`src/rtl/branch_redirect_ctrl.sv`:
```
`default_nettype none
// ============================================================================
//  Module   : branch_redirect_ctrl
//  Purpose  : Sequences EX-stage control-flow changes. Combines the branch
//             unit's taken decision with JAL/JALR decode, requests a PC
//             redirect from fetch over valid/ready, stalls EX until the
//             redirect is accepted, then flushes IF/ID for FLUSH_CYCLES
//             cycles. Counts accepted redirects (saturating).
//  Ports    : clk_in, rst_n_in          - clock, async active-low reset
//             ex_valid_in               - EX holds a valid instruction
//             opcode_6_to_2_in[4:0]     - opcode[6:2] of the EX instruction
//             branch_taken_in           - branch unit result
//             target_pc_in[XLEN-1:0]    - computed branch/jump target
//             redirect_ready_in         - fetch accepts the redirect
//             redirect_valid_out        - redirect request pending
//             redirect_pc_out[XLEN-1:0] - registered redirect target
//             stall_out                 - hold EX and earlier stages
//             flush_out                 - squash IF/ID contents
//             misaligned_out            - 1-cycle pulse, target not aligned
//             redirect_count_out[15:0]  - saturating accepted-redirect count
//  Revision : 1.0 - initial release
// ============================================================================
module branch_redirect_ctrl #(
    parameter int FLUSH_CYCLES = 2,
    parameter int XLEN         = 32
) (
    input  logic            clk_in,
    input  logic            rst_n_in,
    input  logic            ex_valid_in,
    input  logic [4:0]      opcode_6_to_2_in,
    input  logic            branch_taken_in,
    input  logic [XLEN-1:0] target_pc_in,
    input  logic            redirect_ready_in,
    output logic            redirect_valid_out,
    output logic [XLEN-1:0] redirect_pc_out,
    output logic            stall_out,
    output logic            flush_out,
    output logic            misaligned_out,
    output logic [15:0]     redirect_count_out
);

    localparam logic [4:0]  c_OP_BRANCH  = 5'b11000;
    localparam logic [4:0]  c_OP_JALR    = 5'b11001;
    localparam logic [4:0]  c_OP_JAL     = 5'b11011;
    localparam logic [3:0]  c_FLUSH_LOAD = 4'(FLUSH_CYCLES);
    localparam logic [15:0] c_COUNT_MAX  = 16'hFFFF;

    typedef enum logic [1:0] {
        ST_IDLE  = 2'd0,
        ST_REQ   = 2'd1,
        ST_FLUSH = 2'd2
    } state_t;

    state_t          r_state;
    state_t          w_state_next;

    logic [3:0]      r_flush_cnt;
    logic [3:0]      w_flush_cnt_next;
    logic [XLEN-1:0] r_redirect_pc;
    logic [XLEN-1:0] w_redirect_pc_next;
    logic [15:0]     r_count;
    logic            r_valid;
    logic            r_stall;
    logic            r_flush;
    logic            r_misaligned;
    logic            w_valid_next;
    logic            w_stall_next;
    logic            w_flush_next;
    logic            w_misaligned_next;
    logic            w_accept;

    logic            w_is_branch;
    logic            w_is_jal;
    logic            w_is_jalr;
    logic            w_redirect_req;
    logic [XLEN-1:0] w_eff_target;

    // Decode and effective target. JALR drops bit 0 of the target; any
    // remaining bit 1 means the target is not 4-byte aligned.
    always_comb begin
        w_is_branch    = (opcode_6_to_2_in == c_OP_BRANCH);
        w_is_jal       = (opcode_6_to_2_in == c_OP_JAL);
        w_is_jalr      = (opcode_6_to_2_in == c_OP_JALR);
        w_redirect_req = ex_valid_in &&
                         ((w_is_branch && branch_taken_in) || w_is_jal || w_is_jalr);
        w_eff_target   = target_pc_in;
        if (w_is_jalr) begin
            w_eff_target[0] = 1'b0;
        end
    end

    // Next-state and next-output logic. Every output is the registered
    // version of these next values, so inputs never reach outputs directly.
    always_comb begin
        w_state_next       = r_state;
        w_flush_cnt_next   = r_flush_cnt;
        w_redirect_pc_next = r_redirect_pc;
        w_valid_next       = 1'b0;
        w_stall_next       = 1'b0;
        w_flush_next       = 1'b0;
        w_misaligned_next  = 1'b0;
        w_accept           = 1'b0;

        case (r_state)
            ST_IDLE: begin
                if (w_redirect_req) begin
                    if (w_eff_target[1]) begin
                        w_misaligned_next = 1'b1;
                    end else begin
                        w_redirect_pc_next = w_eff_target;
                        w_state_next       = ST_REQ;
                        w_valid_next       = 1'b1;
                        w_stall_next       = 1'b1;
                        w_flush_next       = 1'b1;
                    end
                end
            end

            ST_REQ: begin
                if (redirect_ready_in) begin
                    w_accept         = 1'b1;
                    w_state_next     = ST_FLUSH;
                    w_flush_cnt_next = c_FLUSH_LOAD;
                    w_flush_next     = 1'b1;
                end else begin
                    w_valid_next = 1'b1;
                    w_stall_next = 1'b1;
                    w_flush_next = 1'b1;
                end
            end

            ST_FLUSH: begin
                // The counter holds the number of FLUSH cycles still to run,
                // including the current one; leave on the edge where it is 1.
                if (r_flush_cnt <= 4'd1) begin
                    w_flush_cnt_next = 4'd0;
                    w_state_next     = ST_IDLE;
                end else begin
                    w_flush_cnt_next = r_flush_cnt - 4'd1;
                    w_flush_next     = 1'b1;
                end
            end

            default: begin
                w_state_next     = ST_IDLE;
                w_flush_cnt_next = 4'd0;
            end
        endcase
    end

    always_ff @(posedge clk_in or negedge rst_n_in) begin
        if (!rst_n_in) begin
            r_state <= ST_IDLE;
        end else begin
            r_state <= w_state_next;
        end
    end

    always_ff @(posedge clk_in or negedge rst_n_in) begin
        if (!rst_n_in) begin
            r_flush_cnt   <= 4'd0;
            r_redirect_pc <= '0;
            r_valid       <= 1'b0;
            r_stall       <= 1'b0;
            r_flush       <= 1'b0;
            r_misaligned  <= 1'b0;
        end else begin
            r_flush_cnt   <= w_flush_cnt_next;
            r_redirect_pc <= w_redirect_pc_next;
            r_valid       <= w_valid_next;
            r_stall       <= w_stall_next;
            r_flush       <= w_flush_next;
            r_misaligned  <= w_misaligned_next;
        end
    end

    // Count only moves on an acceptance below the saturation value.
    always_ff @(posedge clk_in or negedge rst_n_in) begin
        if (!rst_n_in) begin
            r_count <= 16'd0;
        end else if (w_accept && (r_count != c_COUNT_MAX)) begin
            r_count <= r_count + 16'd1;
        end
    end

    assign redirect_valid_out = r_valid;
    assign redirect_pc_out    = r_redirect_pc;
    assign stall_out          = r_stall;
    assign flush_out          = r_flush;
    assign misaligned_out     = r_misaligned;
    assign redirect_count_out = r_count;

endmodule
`default_nettype wire

```
`config.mk`:
```
export PLATFORM = ihp-sg13g2
export DESIGN_NAME = branch_redirect_ctrl
export DESIGN_NICKNAME = d
export VERILOG_FILES = /design/src/rtl/branch_redirect_ctrl.sv
export SDC_FILE = /design/constraint.sdc
export NUM_CORES = 1
export LEC_CHECK = 0
export BUFFER_PORTS_ARGS = -buffer_cell sg13g2_buf_2
export CAP_MARGIN = 30
export CORE_MARGIN = 20
export CORE_UTILIZATION = 50
export DETAILED_ROUTE_END_ITERATION = 8
export PLACE_DENSITY_LB_ADDON = 0.12
export SLEW_MARGIN = 5
export SYNTH_ARGS = -nofsm -noshare
export SYNTH_HDL_FRONTEND = slang
export SYNTH_SLANG_ARGS = --single-unit
```
`constraint.sdc`:
```
create_clock -name clk_in -period 1.8 [get_ports clk_in]
set_input_delay 0.18 -clock clk_in [delete_from_list [all_inputs] [get_ports clk_in]]
set_output_delay 0.18 -clock clk_in [all_outputs]
set_load 0.05 [all_outputs]
```
After elaboration in Yosys (flattened, before gate mapping)
Cells that the tools add are included.
{"block": "totals", "reg_bits": 56, "in_bits": 42, "word_cells": 51}
{"block": "op_classes", "add_sub_neg": 2, "order_cmp": 1, "n_eq_ne": 10, "n_mux": 20, "bitwise": 2, "reduce_logical": 9}
{"operator": "adder 16 x 1 -> 16 bit (second input constant)", "n": 1}
{"operator": "!= test 16 bit (second input constant)", "n": 1}
{"operator": "== test 5 bit (second input constant)", "n": 3}
{"operator": "one-hot mux 4 bit (3 select lines)", "n": 1}
{"operator": "2-to-1 mux 1 bit", "n": 10}
{"operator": "2-to-1 mux 2 bit", "n": 4}
{"operator": "2-to-1 mux 4 bit", "n": 2}
{"operator": "!= test 2 bit (second input constant)", "n": 4}
{"operator": "one-hot mux 2 bit (3 select lines)", "n": 1}
{"operator": "<= comparator 4 x 1 -> 1 bit (second input constant)", "n": 1}
{"operator": "AND reduction 4 bit", "n": 1}
{"operator": "subtractor 4 x 1 -> 4 bit (second input constant)", "n": 1}
{"operator": "logical AND 1 bit", "n": 3}
{"operator": "one-hot mux 1 bit (3 select lines)", "n": 1}
{"operator": "AND reduction 3 bit", "n": 1}
{"operator": "== test 2 x 1 -> 1 bit (second input constant)", "n": 1}
{"operator": "== test 2 bit (second input constant)", "n": 1}
{"operator": "logical NOT 2 bit", "n": 1}
{"operator": "logical OR 1 bit", "n": 2}
{"operator": "NOT 1 bit", "n": 2}
{"operator": "one-hot mux 1 bit (2 select lines)", "n": 1}
{"operator": "AND reduction 2 bit", "n": 1}

Depth between registers and ports, before layout
Gate-level depths: netlist of run 1.
{"block": "logic_depth", "depth_word": 7, "ltp_mapped": 6, "depth_no_buf": 4}

Worst setup path after synthesis of run 1
Ideal clock, no wire load.
{"block": "synth_timing", "kind": "register to register", "from": "register r_count[8] (netlist: redirect_count_out[8])", "to": "register r_count[1] (netlist: redirect_count_out[1])", "setup_ns": 0.132, "arrival_time_ns": 1.161, "t_required_ns": 1.668, "slack_ns": 0.507, "path_stages_with_launch": 5, "cell_sequence": "dfrbpq_1 -> nand4_1 -> nor4_2 -> a21oi_1 -> xor2_1"}
{"block": "synth_between", "elab_chain_len": 2}
{"element": "start: declaration", "line": "61", "rtl": "logic [15:0] r_count;"}
{"element": "start signal: assignment", "line": "182", "rtl": "r_count <= r_count + 16'd1;"}
{"element": "!= test 16 bit", "line": "181", "rtl": "end else if (w_accept && (r_count != c_COUNT_MAX)) begin"}
{"element": "logical AND 1 bit", "line": "181"}
Every way passes these cells.
A chain may end at the register's enable or synchronous reset.

Worst setup path after layout of run 1
{"block": "layout_timing", "from": "register r_state[0]", "to": "register r_count[12] (netlist: redirect_count_out[12])"}
{"block": "layout_between", "elab_chain_len": 3}
{"element": "start: declaration", "line": "54", "rtl": "state_t r_state;"}
{"element": "start signal: assignment", "line": "155", "rtl": "r_state <= w_state_next;"}
{"element": "== test 2 x 1 -> 1 bit", "line": "104", "rtl": "case (r_state)"}
{"element": "2-to-1 mux 1 bit", "line": "104"}
{"element": "logical AND 1 bit", "line": "181"}
Every way passes these cells.

==> results.txt, run 1 <==
----------------------------------------------------
[Outcome]
  Outcome ... completed

[Route]
  DRC violation total after the first TritonRoute iteration ... 76
  Detailed-routing iteration count for the pre-antenna-repair pass ... 4
  Drc violations ... 0
  Average detailed-routed wire length per instance ... 27.84 um
  Count of nets left with antenna violations after detail routing ... 0
  Via density per instance ... 5.741
  WL final ... 8185 um
  Routed vias ... 1688

[Critical path]
  Peak per-stage delay on the critical path ... 370 ps
  Worst endpoint required time ... 1900 ps
  Critical Path AT ... 1490 ps
  Kind of launch point of the worst setup path ... register
  Crit Path Category ... register to register
  Critical-path top delay cell ... or4_1
  CP Buf/Inv Count ... 0
  Family with the most delay on the worst path ... simple AND/OR/NAND/NOR gates
  List of cells traversed by the critical path ... nand3b_1 > or4_1 > nor4_1 > xor2_1
  Capturing element type of the critical path ... register
  Worst Path Max Fanout ... 8

[Clock tree]
  Number of buffers on the longest clock path ... 2
  CTS Hold Buffers Added ... 0
  CTS Root Cell ... buf_4
  CTS tree ... done
  Source-to-sink clock delay at the later pin of the worst-skew pair ... 230 ps
  Max H-tree Level ... 3
  Inserted Clock Buffers ... 9
  Post-CTS setup buffer count ... 0
  Clock-pin slew on the worst setup and hold paths ... 50 ps
  TritonCTS sink count ... 56
  Quantity of gates resized following cts ... 0

[Power and ir drop]
  Maximum VDD drop ... 0.003177 V
  Power per standard cell area ... 594.5 mW/mm^2
  Static Leak ... 204.8 nW

[Placement]
  Number of placed instances with taps included ... 285
  Final HPWL DP ... 6720 um
  Placed Area ... 0.005142 sq mm
  RD Place Congestion ... 0.5597
  Total of buffers placed on input and output ports ... 92
  Worst setup slack before clock tree synthesis ... 421.3 ps

[Job]
  Max-cap violations ... 0

[Worst hold path]
  Hold Path Class ... input pin to register

[Cells and area]
  Ratio of cells with drive above 1 in the final layout ... 35.37%
  Signed area change from the synthesized netlist to the final layout ... 23.50%
  Number of nets in the finished design ... 338
  Antenna diodes ... 0
  Post-layout instance area ... 0.005273 sq mm
  Fill cell count ... 387
  Post-route insts no fill ... 294

[Synthesis]
  Number of synthesized register bits ... 56
  Number of synthesis warnings ... 1
  Leading cell types by total area after synthesis ... dfrbpq_1 64%, mux2_1 14%, a21oi_1 2.1%
  Sequential cell area fraction in the yosys report ... 64.26%
  Top_reg_cell synth ... dfrbpq_1
  Average cell area after synthesis ... 22.95 sq um
  Top post-synthesis cells by count ... 56 x dfrbpq_1, 33 x mux2_1, 10 x a21oi_1, 10 x inv_1
  Library cell occupying the most area in the post-synthesis netlist ... dfrbpq_1
  Post-synth top area share ... 64.26%
  Synthesized area ... 0.004269 sq mm
  Number of nets produced by synthesis ... 228
  Post-synthesis cell type count ... 29
  Number of standard cells after synthesis ... 186
  Most frequent cell after synthesis ... dfrbpq_1

[Global routing]
  Number of global-route vias before repair ... 1804
  Largest net degree at the start of global routing ... 9
  Antenna violations before repair ... 0
  Wire length of the first global-routing pass ... 12330 um
  Congestion Overflow GR ... 0
  Overall global routing resource usage ... 6.442%

[STA]
  Fin crit period ... 1388 ps
  Portion of the clock cycle consumed by the worst path in the final layout ... 77.13%
  Post-route worst hold slack ... 115.4 ps
  Unrepaired setup endpoints after global routing ... no
  Slew at the pin with the worst max-slew slack ... 365.0 ps
  Max-fanout violation count ... 0
  Setup slack after layout ... 411.6 ps
  Final setup violation count ... 0
  Sum of negative setup slack ... 0 ps
  Number of failing hold endpoints at the final stage ... 0
  Number of pins with negative max-slew slack in the final report ... 0
  Highest achievable clock rate ... 720.2 MHz
  Clk_skew ... 4.495 ps
  Rel. slew slack ... 85.44%

[Floorplanning]
  Initial standard-cell utilization of the core ... 53.28%
  Die Area ... 0.01753 sq mm
  Die boundary width ... 132.4 um
  Number of well taps ... 0
  Number of cell rows ... 23
  Std-Cell Core Area ... 0.008012 sq mm
  # IOs ... 94
  Die Height ... 132.4 um

----------------------------------------------------
## tightest hold or removal path, cell delays in order
cell	delay, ps
buf_2	60
inv_1	30
nor4_1	40
## layout by cell type (no fill, tap or decap), types with 3 or more instances in the layout
cell type,synthesis,layout
a21o_1,3,3
a21oi_1,10,10
and2_1,3,3
buf_1,3,14
buf_2,3,92
buf_4,1,9
dfrbpq_1,56,56
inv_1,10,10
mux2_1,33,33
nand2_1,8,8
nand2b_1,4,4
nand3_1,5,5
nand3b_1,3,3
nor2_1,8,8
nor3_1,6,6
nor4_1,4,4
o21ai_1,6,6
xnor2_1,3,3
xor2_1,5,5
## logic make-up (layout without fill, tap and decap cells)
kind of cell,after synthesis,in the layout,synth area share (%)
flip-flops,56,56,64.26
other,1,1,0.1700
AO/OA/AOI/OAI,19,19,4.292
XOR/XNOR,8,8,2.720
buffers and inverters,17,125,2.762
multiplexers,33,33,14.02
AND/OR/NAND/NOR,52,52,11.77
## area by class of cell
cell class	instances	area (sq um)	share of cell area [%]
clock buffer	9	130.6	2.478
inverter	10	54.43	1.032
multi-input combinational	112	1401	26.57
sequential	56	2743	52.03
tie	1	7.258	0.1376
timing repair buffer	106	936.2	17.76
## through the flow
step                power (mW)  utilization (%)
global placement         2.726            64.18
global route             3.235            65.81
finish                   3.135            65.81
floorplan                2.494                -
detailed placement       2.735            64.18
CTS                      3.157            65.81
## worst paths after layout
kind	from	end	slack, ps	cells past startpoint
worst max-delay path	r_state[0]	redirect_count_out[12]	410	4
worst min-delay path	target_pc_in[1]	misaligned_out	120	3
worst max register to register	r_state[0]	redirect_count_out[12]	410	4
worst min register to register	r_flush_cnt[3]	r_flush_cnt[3]	280	1
max in group asynchronous	rst_n_in	redirect_count_out[11]	1100	3
min in group asynchronous	rst_n_in	redirect_count_out[5]	170	1
## state kept, by name (all words and copies together) (netlist names)
name	cells
redirect_pc_out	31
redirect_count_out	16
r_flush_cnt	4
r_state	2
flush_out	1
misaligned_out	1
stall_out	1
## layer usage
metal / routed length, um / GRT usage (%)
Metal2: 4510 / 16.98
Metal3: 3556 / 9.718
Metal4: 119 / 0
Metal5: 0 / 0
## where the power goes
part / internal (mW) / switching (mW) / total [mW]
Sequential: 1.95 / 0.0811 / 2.03
Combinational: 0.237 / 0.437 / 0.674
Clock: 0.184 / 0.244 / 0.428
Total: 2.37 / 0.762 / 3.13
Note: power is estimated with default switching activity, not from simulation.
==> run 2, diff against run 1 <==
Clock period 1.8 ns to 1.3 ns, I/O delays scaled along.
==> results.txt, run 2 (same netlist as run 1, synthesis figures left out) <==
----------------------------------------------------
[Global routing]
  Largest net degree at the start of global routing ... 9 (unchanged)
  Congestion Overflow GR ... 0 (unchanged)
  Antenna violations before repair ... 0 (unchanged)
  Number of global-route vias before repair ... 1821 (was 1804)
  Overall global routing resource usage ... 6.442% (unchanged)
  Wire length of the first global-routing pass ... 12150 um (was 12330 um)

[Power and ir drop]
  Relative contribution of the clock network to total power ... 13.5% (was 13.7%)
  Sequential share of power ... 64.8% (about the same)
  Static Leak ... 202.6 nW (was 204.8 nW)
  Combinational share of power ... 21.7% (was 21.5%)
  Net switching power of the design ... 1.048 mW (was 0.7617 mW)
  Maximum VDD drop ... 0.006048 V (was 0.003177 V)
  Power per standard cell area ... 812.4 mW/mm^2 (was 594.5 mW/mm^2)
  Proportion of total power due to net switching ... 24.16% (was 24.30%)
  Internal power consumption ... 3.289 mW (was 2.373 mW)

[Cells and area]
  Top library cells by usage in the layout, fill and taps aside ... 95 x buf_2, 56 x dfrbpq_1, 33 x mux2_1 (was 92 x buf_2, 56 x dfrbpq_1, 33 x mux2_1)
  Signed area change from the synthesized netlist to the final layout ... 25.03% (was 23.50%)
  Util after Layout ... 66.62% (was 65.81%)
  Flip-flop count of the largest register after layout ... 31 (unchanged)
  Antenna diodes ... 0 (unchanged)
  Area of the multi-input gates ... 0.001401 sq mm (unchanged)
  Ratio of cells with drive above 1 in the final layout ... 36.00% (was 35.37%)
  Number of nets in the finished design ... 344 (was 338)
  Fill cell count ... 384 (was 387)
  Register area ... 0.002743 sq mm (unchanged)
  Leading cell type in the layout, fill and taps excluded ... buf_2 (unchanged)

[Placement]
  Total of buffers placed on input and output ports ... 92 (unchanged)
  Final HPWL DP ... 6727 um (was 6720 um)
  RD Place Congestion ... 0.5455 (was 0.5597)

[Route]
  Routed vias ... 1685 (was 1688)
  Via density per instance ... 5.617 (was 5.741)
  Average detailed-routed wire length per instance ... 27.09 um (was 27.84 um)
  WL Metal2 ... 4390 um (was 4510 um)
  Count of nets left with antenna violations after detail routing ... 0 (unchanged)
  Drc violations ... 0 (unchanged)
  DRC violation total after the first TritonRoute iteration ... 75 (was 76)
  Sum of Metal3 wire segment lengths after detailed routing ... 3579 um (was 3556 um)
  WL final ... 8127 um (was 8185 um)
  Metal4 wire length ... 157 um (was 119 um)
  Detailed-routing iteration count for the pre-antenna-repair pass ... 4 (unchanged)

[Floorplanning]
  Initial standard-cell utilization of the core ... 53.28% (unchanged)
  Die Area ... 0.01753 sq mm (unchanged)
  Std-Cell Core Area ... 0.008012 sq mm (unchanged)
  Die boundary width ... 132.4 um (unchanged)
  Number of cell rows ... 23 (unchanged)
  Number of well taps ... 0 (unchanged)
  Die Height ... 132.4 um (unchanged)
  # IOs ... 94 (unchanged)

[STA]
  Clk_skew ... 4.885 ps (was 4.495 ps)
  Rel. slew slack ... 90.09% (was 85.44%)
  Final setup violation count ... 0 (unchanged)
  Max-fanout violation count ... 0 (unchanged)
  Highest achievable clock rate ... 857.9 MHz (was 720.2 MHz)
  Fin crit period ... 1166 ps (was 1388 ps)
  Portion of the clock cycle consumed by the worst path in the final layout ... 89.66% (was 77.13%)
  Slew at the pin with the worst max-slew slack ... 248.5 ps (was 365.0 ps)
  Number of failing hold endpoints at the final stage ... 0 (unchanged)
  Sum of negative setup slack ... 0 ps (unchanged)
  Number of pins with negative max-slew slack in the final report ... 0 (unchanged)
  Unrepaired setup endpoints after global routing ... no (unchanged)

[Clock tree]
  CTS Hold Buffers Added ... 0 (unchanged)
  Clock-pin slew on the worst setup and hold paths ... 50 ps (about the same)
  Inserted Clock Buffers ... 9 (unchanged)
  Max H-tree Level ... 3 (unchanged)
  CTS Root Cell ... buf_4 (unchanged)
  CTS tree ... done (unchanged)
  Number of buffers on the longest clock path ... 2 (unchanged)
  Quantity of gates resized following cts ... 0 (unchanged)
  TritonCTS sink count ... 56 (unchanged)
  Post-CTS setup buffer count ... 0 (unchanged)
  Source-to-sink clock delay at the later pin of the worst-skew pair ... 230 ps (about the same)

[Critical path]
  Reg2Reg Launch Point ... r_state[1] (was r_state[0])
  Family with the most delay on the worst path ... simple AND/OR/NAND/NOR gates (unchanged)
  Worst setup path startpoint ... r_state[1] (was r_state[0])
  Crit Path Category ... register to register (unchanged)
  CP Buf/Inv Count ... 0 (unchanged)
  Capturing element type of the critical path ... register (unchanged)
  Critical Path AT ... 1270 ps (was 1490 ps)
  Worst Path Max Fanout ... 8 (unchanged)
  Kind of launch point of the worst setup path ... register (unchanged)
  Peak per-stage delay on the critical path ... 330 ps (was 370 ps)
  List of cells traversed by the critical path ... nand3b_1 > or4_1 > nor4_1 > xor2_1 (unchanged)
  R2R depth ... 4 (unchanged)
  Endpoint of the most critical register-to-register path ... redirect_count_out[10] (was redirect_count_out[12])
  Critical-path top delay cell ... or4_1 (unchanged)
  R2R Setup Slk ... 130 ps (was 410 ps)
  Worst endpoint required time ... 1410 ps (was 1900 ps)

[Worst hold path]
  Hold Path Cell Cnt ... 3 (unchanged)
  Hold_sp ... target_pc_in[1] (unchanged)
  Hold Path Class ... input pin to register (unchanged)
  Hold-critical path endpoint ... misaligned_out (unchanged)

[Outcome]
  Outcome ... completed (unchanged)

[Job]
  Max-cap violations ... 0 (unchanged)

----------------------------------------------------
## run 2: how the worst max path moves through the flow
stage / endpoint / slack [ps] / cells after the start
after floorplan: redirect_count_out[1] / 7 / 4
after global placement: redirect_pc_out[18] / 160 / 6
after detailed placement: redirect_count_out[10] / 130 / 4
after CTS: redirect_pc_out[23] / 120 / 6
after global routing: redirect_pc_out[23] / 50 / 6
final: redirect_count_out[10] / 130 / 4
## run 2: per-layer routing
| metal | vias to the layer above | part of all wire [%] | GRT usage [%] |
|---|---|---|---|
| Metal1 | 918 | - | - |
| Metal2 | 755 | 54 | 16.33 |
| Metal3 | 12 | 44 | 9.960 |
| Metal4 | 0 | 1.9 | 0.3229 |
| Metal5 | - | 0 | 0 |
## run 2: layout make-up
type | instances | area share, %
Tie cell | 1 | 0.1360
Multi-Input combinational cell | 112 | 26.24
Timing Repair Buffer | 112 | 18.76
Inverter | 10 | 1.020
Sequential cell | 56 | 51.39
Clock buffer | 9 | 2.447
## run 2: metrics by stage
stage	instances	setup slack [ps]	cell area (sq um)	total power [mW]	hold slack [ps]
3_3_place_gp	291	162.3	5207	3.778	264.3
5_1_grt	300	48.61	5338	4.478	57.61
4_1_cts	300	115.2	5338	4.371	58.25
6_report	300	134.4	5338	4.337	65.81
3_5_place_dp	291	133.0	5207	3.788	262.7
2_1_floorplan	186	7.282	4269	3.453	212.0
## run 2: worst reg2reg max path, stage by stage, from the launching register on
cell and delay, ps:
dfrbpq_1 220, nand3b_1 150, or4_1 330, nor4_1 210, xor2_1 130
## run 2: power by group through the flow
stage | registers, mW | clock network, mW | logic (mW)
final | 2.81 | 0.587 | 0.939
after global routing | 2.83 | 0.655 | 0.994
after CTS | 2.81 | 0.608 | 0.953
after detailed placement | 2.84 | 0 | 0.945
after global placement | 2.83 | 0 | 0.945
after floorplan | 3.24 | 0 | 0.212
==> run 3, diff against run 2 <==
Settings changed: CORE_MARGIN 20 to 35.
==> results.txt, run 3 (same netlist as run 1, synthesis figures left out) <==
----------------------------------------------------
[STA]
  Highest achievable clock rate ... 861.1 MHz (was 857.9 MHz)
  Clk_skew ... 3.044 ps (was 4.885 ps)
  Fin crit period ... 1161 ps (was 1166 ps)
  Portion of the clock cycle consumed by the worst path in the final layout ... 89.33% (was 89.66%)
  Number of pins with negative max-slew slack in the final report ... 0 (unchanged)
  Number of failing hold endpoints at the final stage ... 0 (unchanged)
  Slew at the pin with the worst max-slew slack ... 243.5 ps (was 248.5 ps)
  Rel. slew slack ... 90.29% (was 90.09%)
  Max-fanout violation count ... 0 (unchanged)
  Sum of negative setup slack ... 0 ps (unchanged)
  Unrepaired setup endpoints after global routing ... no (unchanged)
  Final setup violation count ... 0 (unchanged)

[Route]
  Count of nets left with antenna violations after detail routing ... 0 (unchanged)
  WL final ... 9579 um (was 8127 um)
  Detailed-routing iteration count for the pre-antenna-repair pass ... 4 (unchanged)
  DRC violation total after the first TritonRoute iteration ... 121 (was 75)
  Via density per instance ... 5.582 (was 5.617)
  Drc violations ... 0 (unchanged)
  Average detailed-routed wire length per instance ... 32.04 um (was 27.09 um)
  Routed vias ... 1669 (was 1685)

[Critical path]
  Capturing element type of the critical path ... register (unchanged)
  Crit Path Category ... register to register (unchanged)
  Critical-path top delay cell ... or4_1 (unchanged)
  Critical Path AT ... 1270 ps (about the same)
  Worst endpoint required time ... 1410 ps (about the same)
  List of cells traversed by the critical path ... nand3b_1 > or4_1 > nor4_1 > xor2_1 (unchanged)
  Peak per-stage delay on the critical path ... 330 ps (about the same)
  R2R depth ... 4 (unchanged)
  Kind of launch point of the worst setup path ... register (unchanged)
  Worst Path Max Fanout ... 8 (unchanged)

[Power and ir drop]
  Proportion of total power due to net switching ... 24.38% (was 24.16%)
  Maximum VDD drop ... 0.007578 V (was 0.006048 V)
  Sequential share of power ... 64.6% (was 64.8%)
  Static Leak ... 199.9 nW (was 202.6 nW)
  Power per standard cell area ... 816.4 mW/mm^2 (was 812.4 mW/mm^2)
  Net switching power of the design ... 1.060 mW (was 1.048 mW)
  Combinational share of power ... 21.9% (was 21.7%)
  Internal power consumption ... 3.288 mW (was 3.289 mW)
  Relative contribution of the clock network to total power ... 13.5% (about the same)

[Clock tree]
  Post-CTS setup buffer count ... 0 (unchanged)
  Clock-pin slew on the worst setup and hold paths ... 50 ps (about the same)
  TritonCTS sink count ... 56 (unchanged)
  Quantity of gates resized following cts ... 0 (unchanged)
  CTS Root Cell ... buf_4 (unchanged)
  Number of buffers on the longest clock path ... 2 (unchanged)
  Max H-tree Level ... 3 (unchanged)
  Inserted Clock Buffers ... 9 (unchanged)
  CTS tree ... done (unchanged)
  Source-to-sink clock delay at the later pin of the worst-skew pair ... 230 ps (about the same)
  CTS Hold Buffers Added ... 0 (unchanged)

[Floorplanning]
  # IOs ... 94 (unchanged)
  Initial standard-cell utilization of the core ... 53.28% (unchanged)
  Number of cell rows ... 23 (unchanged)
  Die Area ... 0.02638 sq mm (was 0.01753 sq mm)
  Std-Cell Core Area ... 0.008012 sq mm (unchanged)
  Die Height ... 162.4 um (was 132.4 um)
  Number of well taps ... 0 (unchanged)
  Die boundary width ... 162.4 um (was 132.4 um)

[Placement]
  Total of buffers placed on input and output ports ... 92 (unchanged)
  Final HPWL DP ... 8178 um (was 6727 um)
  Placed Area ... 0.005195 sq mm (was 0.005207 sq mm)
  Number of placed instances with taps included ... 290 (was 291)
  RD Place Congestion ... 0.5705 (was 0.5455)

[Cells and area]
  Leading cell type in the layout, fill and taps excluded ... buf_2 (unchanged)
  Number of nets in the finished design ... 343 (was 344)
  Antenna diodes ... 0 (unchanged)
  Signed area change from the synthesized netlist to the final layout ... 24.73% (was 25.03%)
  Flip-flop count of the largest register after layout ... 31 (unchanged)
  Ratio of cells with drive above 1 in the final layout ... 36.79% (was 36.00%)
  Post-layout instance area ... 0.005325 sq mm (was 0.005338 sq mm)
  Top library cells by usage in the layout, fill and taps aside ... 97 x buf_2, 56 x dfrbpq_1, 33 x mux2_1 (was 95 x buf_2, 56 x dfrbpq_1, 33 x mux2_1)
  Fill cell count ... 392 (was 384)
  Post-route insts no fill ... 299 (was 300)

[Job]
  Max-cap violations ... 0 (unchanged)

[Worst hold path]
  Hold Path Class ... input pin to register (unchanged)
  Hold Path Cell Cnt ... 3 (unchanged)

[Global routing]
  Wire length of the first global-routing pass ... 13310 um (was 12150 um)
  Number of global-route vias before repair ... 1770 (was 1821)
  Overall global routing resource usage ... 4.836% (was 6.442%)
  Congestion Overflow GR ... 0 (unchanged)
  Antenna violations before repair ... 0 (unchanged)
  Largest net degree at the start of global routing ... 9 (unchanged)

[Outcome]
  Outcome ... completed (unchanged)

----------------------------------------------------
## run 3: power by group through the flow
| stage | registers, mW | clock network, mW | logic, mW |
|---|---|---|---|
| floorplan | 3.24 | 0 | 0.212 |
| global placement | 2.84 | 0 | 0.963 |
| detailed placement | 2.85 | 0 | 0.964 |
| CTS | 2.81 | 0.607 | 0.972 |
| global route | 2.83 | 0.662 | 1.01 |
| finish | 2.81 | 0.585 | 0.952 |
## run 3: path summary, 6_finish.rpt
check,from,endpoint,slack (ps)
max,r_state[0],redirect_count_out[12],140
min,target_pc_in[1],misaligned_out,50
max reg2reg,r_state[0],redirect_count_out[12],140
min reg2reg,r_flush_cnt[3],r_flush_cnt[3],290
max in group asynchronous,rst_n_in,redirect_count_out[3],750
min in group asynchronous,rst_n_in,redirect_count_out[11],90
## run 3: routing by layer
layer	up-vias	track usage [%]	wire length, um
Metal2	734	12.23	5344
Metal4	0	0	66
Metal3	22	7.587	4168
Metal5	-	0	0
Metal1	913	-	-
## run 3: final cells by class
| class | instances | area (sq um) | area share, % |
|---|---|---|---|
| clock buffers | 9 | 130.6 | 2.453 |
| flip-flops and latches | 56 | 2743 | 51.52 |
| repair buffers | 111 | 988.8 | 18.57 |
| inverters | 10 | 54.43 | 1.022 |
| multi-input cells | 112 | 1401 | 26.30 |
| tie cells | 1 | 7.258 | 0.1363 |
## run 3: worst max-delay path: cells and delay by family (launching register included)
| family | cells | cell delay [ps] |
|---|---|---|
| AND/OR/NAND/NOR | 3 | 660 |
| flip-flops | 1 | 250 |
| XOR/XNOR | 1 | 140 |
## run 3: metrics by stage
step	worst slack, ps	total power [mW]	utilization (%)	hold WS [ps]
after global placement	160.0	3.799	64.83	268.0
after CTS	131.2	4.390	66.46	39.73
after detailed placement	145.6	3.810	64.83	271.1
after global routing	17.78	4.502	66.46	32.72
after floorplan	7.282	3.453	-	212.0
final	138.7	4.348	66.46	52.26
